<file path="src/rtl/pwm_config_controller_if.sv">
// rtl/pwm_config_controller_if.sv - SPI pins and PWM channel signals of the PWM config controller
interface pwm_config_controller_if;
  logic        _CS;
  logic        SCLK;
  logic        MOSI;
  logic        MISO;
  logic [3:0]  PeriodEnd;
  logic [31:0] DutyOut;
  logic [3:0]  EnableOut;
  logic [3:0]  Pending;

  modport slave (
    input  _CS, SCLK, MOSI, PeriodEnd,
    output MISO, DutyOut, EnableOut, Pending
  );

  modport master (
    output _CS, SCLK, MOSI, PeriodEnd,
    input  MISO, DutyOut, EnableOut, Pending
  );
endinterface

</file>
<file path="src/rtl/pwm_config_controller.sv">
// rtl/pwm_config_controller.sv - SPI command decoder and shadowed duty register file for four PWM channels
module pwm_config_controller #(
  parameter int         SYNC_STAGES = 2,
  parameter logic [7:0] DUTY_RESET  = 8'h00
) (
  input logic                     CLK,
  input logic                     _RST,
  pwm_config_controller_if.slave  bus
);

  localparam logic [1:0] IDLE = 2'd0;
  localparam logic [1:0] CMD  = 2'd1;
  localparam logic [1:0] DATA = 2'd2;
  localparam logic [1:0] DONE = 2'd3;

  // _CS and SCLK carry one extra stage so the last two synchronized samples can be compared
  logic [SYNC_STAGES:0]   cs_sr;
  logic [SYNC_STAGES:0]   sclk_sr;
  logic [SYNC_STAGES-1:0] mosi_sr;

  logic cs_fall, cs_rise, sclk_rise, sclk_fall, mosi_s;

  logic [1:0] state;
  logic [2:0] bit_cnt;
  logic [6:0] shift;
  logic       rw_q;
  logic [3:0] addr_q;
  logic [7:0] miso_sr;
  logic       wr_pend;
  logic [7:0] wr_data;
  logic [3:0] cmd_addr;
  logic [7:0] rd_val;

  logic [7:0] shadow [4];
  logic [7:0] active [4];
  logic [3:0] pend;
  logic [3:0] en;

  // Input synchronizers; idle values keep a reset from looking like a _CS fall or SCLK edge
  always_ff @(posedge CLK or negedge _RST) begin
    if (!_RST) begin
      cs_sr   <= '1;
      sclk_sr <= '0;
      mosi_sr <= '0;
    end else begin
      cs_sr   <= {cs_sr[SYNC_STAGES-1:0], bus._CS};
      sclk_sr <= {sclk_sr[SYNC_STAGES-1:0], bus.SCLK};
      mosi_sr <= {mosi_sr[SYNC_STAGES-2:0], bus.MOSI};
    end
  end

  assign cs_fall   = !cs_sr[SYNC_STAGES-1] &&  cs_sr[SYNC_STAGES];
  assign cs_rise   =  cs_sr[SYNC_STAGES-1] && !cs_sr[SYNC_STAGES];
  assign sclk_rise =  sclk_sr[SYNC_STAGES-1] && !sclk_sr[SYNC_STAGES];
  assign sclk_fall = !sclk_sr[SYNC_STAGES-1] &&  sclk_sr[SYNC_STAGES];
  assign mosi_s    = mosi_sr[SYNC_STAGES-1];

  // Address being completed by the 8th rise; the read value is captured from it at that moment
  assign cmd_addr = {shift[2:0], mosi_s};

  // Read mux over the register map; duty addresses return the shadow copy
  always_comb begin
    rd_val = 8'h00;
    case (cmd_addr)
      4'd0, 4'd1, 4'd2, 4'd3: rd_val = shadow[cmd_addr[1:0]];
      4'd4:                   rd_val = {4'b0000, en};
      4'd5:                   rd_val = {4'b0000, pend};
      default:                rd_val = 8'h00;
    endcase
  end

  // Frame decoder; the first fall after the command byte is skipped so bit 7 is still on MISO at rise 9
  always_ff @(posedge CLK or negedge _RST) begin
    if (!_RST) begin
      state   <= IDLE;
      bit_cnt <= 3'd0;
      shift   <= 7'd0;
      rw_q    <= 1'b0;
      addr_q  <= 4'd0;
      miso_sr <= 8'd0;
      wr_pend <= 1'b0;
      wr_data <= 8'd0;
    end else begin
      wr_pend <= 1'b0;
      if (cs_rise) begin
        state   <= IDLE;
        bit_cnt <= 3'd0;
      end else begin
        case (state)
          IDLE: begin
            if (cs_fall) begin
              state   <= CMD;
              bit_cnt <= 3'd0;
            end
          end
          CMD: begin
            if (sclk_rise) begin
              shift   <= {shift[5:0], mosi_s};
              bit_cnt <= bit_cnt + 3'd1;
              if (bit_cnt == 3'd7) begin
                rw_q    <= shift[6];
                addr_q  <= cmd_addr;
                miso_sr <= rd_val;
                state   <= DATA;
              end
            end
          end
          DATA: begin
            if (sclk_rise) begin
              shift   <= {shift[5:0], mosi_s};
              bit_cnt <= bit_cnt + 3'd1;
              if (bit_cnt == 3'd7) begin
                wr_pend <= rw_q;
                wr_data <= {shift, mosi_s};
                state   <= DONE;
              end
            end else if (sclk_fall && bit_cnt != 3'd0) begin
              miso_sr <= {miso_sr[6:0], 1'b0};
            end
          end
          DONE: begin
            state <= DONE;
          end
          default: state <= IDLE;
        endcase
      end
    end
  end

  // Register file: a write and a period boundary in the same cycle transfer the old shadow and keep Pending set
  always_ff @(posedge CLK or negedge _RST) begin
    if (!_RST) begin
      for (int n = 0; n < 4; n++) begin
        shadow[n] <= DUTY_RESET;
        active[n] <= DUTY_RESET;
      end
      pend <= 4'd0;
      en   <= 4'd0;
    end else begin
      for (int n = 0; n < 4; n++) begin
        if (bus.PeriodEnd[n] && pend[n]) begin
          active[n] <= shadow[n];
        end
        if (wr_pend && addr_q == 4'(n)) begin
          shadow[n] <= wr_data;
          pend[n]   <= 1'b1;
        end else if (bus.PeriodEnd[n] && pend[n]) begin
          pend[n] <= 1'b0;
        end
      end
      if (wr_pend && addr_q == 4'd4) begin
        en <= wr_data[3:0];
      end
    end
  end

  assign bus.MISO      = (state == DATA && !rw_q) ? miso_sr[7] : 1'b0;
  assign bus.DutyOut   = {active[3], active[2], active[1], active[0]};
  assign bus.EnableOut = en;
  assign bus.Pending   = pend;

endmodule
</file>
<file path="src/flat_wrapper.sv">
// flat-port wrapper written by rule: the top's interface ports become plain ports
module pwm_config_controller_flat 
#(
  parameter int         SYNC_STAGES = 2,
  parameter logic [7:0] DUTY_RESET  = 8'h00
)
  (CLK, _RST, bus__CS, bus_SCLK, bus_MOSI, bus_PeriodEnd, bus_MISO, bus_DutyOut, bus_EnableOut, bus_Pending);
  pwm_config_controller_if bus_i ();
  input logic CLK;
  input logic _RST;
  input wire logic [$bits(bus_i._CS)-1:0] bus__CS;
  input wire logic [$bits(bus_i.SCLK)-1:0] bus_SCLK;
  input wire logic [$bits(bus_i.MOSI)-1:0] bus_MOSI;
  input wire logic [$bits(bus_i.PeriodEnd)-1:0] bus_PeriodEnd;
  output wire logic [$bits(bus_i.MISO)-1:0] bus_MISO;
  output wire logic [$bits(bus_i.DutyOut)-1:0] bus_DutyOut;
  output wire logic [$bits(bus_i.EnableOut)-1:0] bus_EnableOut;
  output wire logic [$bits(bus_i.Pending)-1:0] bus_Pending;
  assign bus_i._CS = bus__CS;
  assign bus_i.SCLK = bus_SCLK;
  assign bus_i.MOSI = bus_MOSI;
  assign bus_i.PeriodEnd = bus_PeriodEnd;
  assign bus_MISO = bus_i.MISO;
  assign bus_DutyOut = bus_i.DutyOut;
  assign bus_EnableOut = bus_i.EnableOut;
  assign bus_Pending = bus_i.Pending;
  pwm_config_controller #(.SYNC_STAGES(SYNC_STAGES), .DUTY_RESET(DUTY_RESET)) u_core (.CLK(CLK), ._RST(_RST), .bus(bus_i));
endmodule
</file>
<file path="config.mk">
export PLATFORM = ihp-sg13g2
export DESIGN_NAME = pwm_config_controller_flat
export DESIGN_NICKNAME = d
export VERILOG_FILES = /design/src/rtl/pwm_config_controller_if.sv /design/src/rtl/pwm_config_controller.sv /design/src/flat_wrapper.sv
export SDC_FILE = /design/constraint.sdc
export NUM_CORES = 1
export LEC_CHECK = 0
export ABC_CLOCK_PERIOD_IN_PS = 3500
export BUFFER_PORTS_ARGS = -buffer_cell sg13g2_buf_2
export CAP_MARGIN = 20
export CORE_MARGIN = 20
export CORE_UTILIZATION = 45
export CTS_CLUSTER_SIZE = 8
export DETAILED_ROUTE_END_ITERATION = 8
export GPL_TIMING_DRIVEN = 0
export PLACE_DENSITY_LB_ADDON = 0.3
export RECOVER_POWER = 25
export SLEW_MARGIN = 30
export SYNTH_ARGS = -nofsm -noshare
export SYNTH_HDL_FRONTEND = slang
export SYNTH_SLANG_ARGS = --single-unit
</file>
<file path="constraint.sdc">
create_clock -name CLK -period 3.5 [get_ports CLK]
set_input_delay 0.35 -clock CLK [delete_from_list [all_inputs] [get_ports CLK]]
set_output_delay 0.35 -clock CLK [all_outputs]
set_load 0.01 [all_outputs]
</file>
==> metrics.yaml <==
yosys:
  syn_inst: 347
  synth_top_cell_by_area: "dfrbpq_1"
  synth_top_cells_by_area: "dfrbpq_1 63%, mux2_1 21%, mux4_1 2.2%"
  ys_ff_latch: 114
  yosysTopAreaCellShare: 0.6337
  synth_nets: 356
  synthMuxAreaShare: 0.2316
  yosysSeqAreaShare: 0.6337
  syn_avg_cell_area_um2: 25.40
  synth_common_cells: "114 x dfrbpq_1, 102 x mux2_1, 17 x nand2_1"
  synth-simple-area-share: 0.07412
  synthesis.area_um2: 8813
  yosysUniqueCellTypes: 25
  synth.most_common_cell: "dfrbpq_1"
  synth_comb_area_leader: "multiplexers"
  synth-main-ff-cell: "dfrbpq_1"
  synth_xor_area_frac: 0
  synth_compound_area_frac: 0.03828
  yosysWarningCount: 1
detailed_routing:
  wire_per_inst_um: 32.69
  dr_wl_metal4_um: 336
  routed_wl_um: 15920
  drt_iter0_drc: 194
  vias: 3122
  metal2_length_um: 8190
  drc_errors: 0
  vias_per_cell: 6.411
  wl_metal3_um: 7392
  first_pass_iters: 4
  antenna_left: 0
setup_path:
  critical_path_arrival_ps: 1200
  worstSetupPathType: "flop to output pin"
  crit_path_cell_trace: "buf_8 -> buf_1 -> nand2_1 -> nor3_1 -> buf_2"
  crit_path_end_kind: "output pin"
  crit_family: "buffers and inverters"
  worst-path-stages: 5
  cpMaxStageDelayCell: "dfrbpq_1"
  reg2reg_depth: 6
  startpoint_type: "flop"
  max_stage_delay_ps: 230
  crit_buf_inv: 3
  path_max_fanout: 8
  crit_required_ps: 3150
finish:
  drive_gt1_frac: 0.2259
  area_delta_synth_final_pct: 25.14
  nets: 484
  antenna_cells: 0
floorplan:
  dieArea_um2: 32380
  tap_cells: 0
  start_util: 0.4636
  rows: 36
  die_y_um: 179.9
  core_um2: 19010
  io_pins: 50
  die_x_um: 179.9
global_routing:
  grt_pass1_vias: 3469
  antenna_found_initial: 0
  grtUsageTotal: 0.07001
  grt_max_degree: 17
  grt_overflow: 0
  grt_first_pass_wirelength_um: 24840
placement:
  place.gp.congestion: 0.4829
  io_buffer_count: 49
  detailed_place_hpwl_um: 11320
clock_tree:
  htree_num_levels: 5
  cts-resized-gates: 0
  cts_buffer_depth: 3
  cts_tree: "done"
  clk_latency_ps: 360
  clk_pin_slew_ps: 20
  postCtsSetupRepairBufs: 0
  cts_made_buffers: 49
  cts-hold-fix-buffers: 0
  clockRootBuffer: "buf_8"
  clock-sinks: 114
timing:
  clock_skew_ps: 10.30
  slew_headroom: 0.8316
  report.final.slew_viol_count: 0
  setup_viol: 0
  rsz0062_at_grt: "false"
  fin_crit_sh: 0.4418
  timing.fmax_ghz: 0.6468
  fin_setup_tns_ps: 0
  tightestPinTransition_ps: 422.1
  drv_fanout: 1
  min_period_ps: 1546
  hold_violations: 0
min_path:
  hp-class: "input pin to flop"
  hold_path_depth: 1
flow_run:
  drv_cap: 0
pwr:
  powerDensity_nw_per_um2: 350.7
  power_leakage_nw: 596.7
  finalPower_mw: 3.868
  ir_drop_uv: 2462
outcome:
  failed_checks: "max-fanout violations"
  status: "complete, but fails checks"
-- registers in the layout (all words and copies together) (netlist names) --
signal / cells
u_core.bus.DutyOut: 32
u_core.shadow: 32
u_core.miso_sr: 8
u_core.wr_data: 8
u_core.shift: 7
u_core.addr_q: 4
u_core.bus.EnableOut: 4
u_core.bus.Pending: 4
u_core.bit_cnt: 3
u_core.cs_sr: 3
u_core.sclk_sr: 3
u_core.mosi_sr: 2
u_core.state: 2
u_core.rw_q: 1
u_core.wr_pend: 1
-- path summary, 6_finish.rpt --
path,startpoint,endpoint,slack (ps)
max,u_core.state[1]$_DFFE_PN0P_,bus_MISO,1950
min,bus_MOSI,u_core.mosi_sr[0]$_DFF_PN0_,80
max reg2reg,u_core.state[1]$_DFFE_PN0P_,u_core.wr_data[7]$_DFFE_PN0P_,2010
min reg2reg,u_core.cs_sr[0]$_DFF_PN1_,u_core.cs_sr[1]$_DFF_PN1_,190
max in group asynchronous,_RST,u_core.bus.DutyOut[15]$_DFFE_PN0P_,2290
min in group asynchronous,_RST,u_core.bus.DutyOut[29]$_DFFE_PN0P_,390
-- layout by cell type, fill, tap and decap left out --
cell / netlist / routed
or4_2: 1 / 1
mux4_1: 5 / 5
inv_1: 11 / 25
nor4_2: 4 / 3
a22oi_1: 4 / 4
a221oi_1: 5 / 5
o21ai_1: 14 / 14
buf_16: 0 / 16
nand2b_1: 16 / 16
nor2_2: 1 / 1
mux2_1: 102 / 102
buf_2: 5 / 53
nand3_1: 4 / 4
dfrbpq_1: 114 / 114
buf_8: 2 / 35
nor4_1: 0 / 1
nand2_1: 17 / 17
inv_2: 1 / 1
and2_1: 2 / 2
nor3_1: 5 / 5
a21o_1: 1 / 1
nand3b_1: 4 / 4
a21oi_1: 9 / 9
or2_1: 3 / 3
nor2b_1: 3 / 3
nor2_1: 9 / 9
buf_1: 5 / 34
-- kinds of logic (layout without fill, tap and decap cells) --
family	Yosys count	after routing
mux	107	107
flops	114	114
compound gates	33	33
buf+inv	24	164
simple gates	69	69
-- layer usage --
metal,up-vias,part of all wire,track usage
Metal1,1619,-,-
Metal5,-,0,0
Metal2,1442,0.51,0.1673
Metal4,0,0.021,0.0002826
Metal3,61,0.46,0.1177
-- stage by stage --
stage | setup slack, ps | util | cell area [um2] | hold slack (ps) | instances
CTS | 1938 | 0.5809 | 11040 | 60.89 | 487
detailed placement | 1965 | 0.4977 | 9460 | 186.2 | 424
finish | 1954 | 0.5802 | 11030 | 75.91 | 487
floorplan | 2383 | - | 8813 | 183.6 | 347
global route | 1828 | 0.5802 | 11030 | 40.42 | 487
global placement | 1542 | 0.4870 | 9257 | 185.7 | 396
-- where the power goes --
part / internal [mW] / switching (mW) / total [mW]
Sequential: 1.81 / 0.0178 / 1.82
Clock: 1.36 / 0.529 / 1.89
Combinational: 0.0694 / 0.0822 / 0.152
-- cell type report --
type                       count  area [um2]
buffer                        12       128.8
clock buffer                  49        1504
clock inverter                14       76.20
fill                         902        7980
inverter                      12       67.13
multi-input combinational    209        3021
sequential                   114        5585
timing repair buffer          77       645.9
Power figures use the tool's default switching activity.
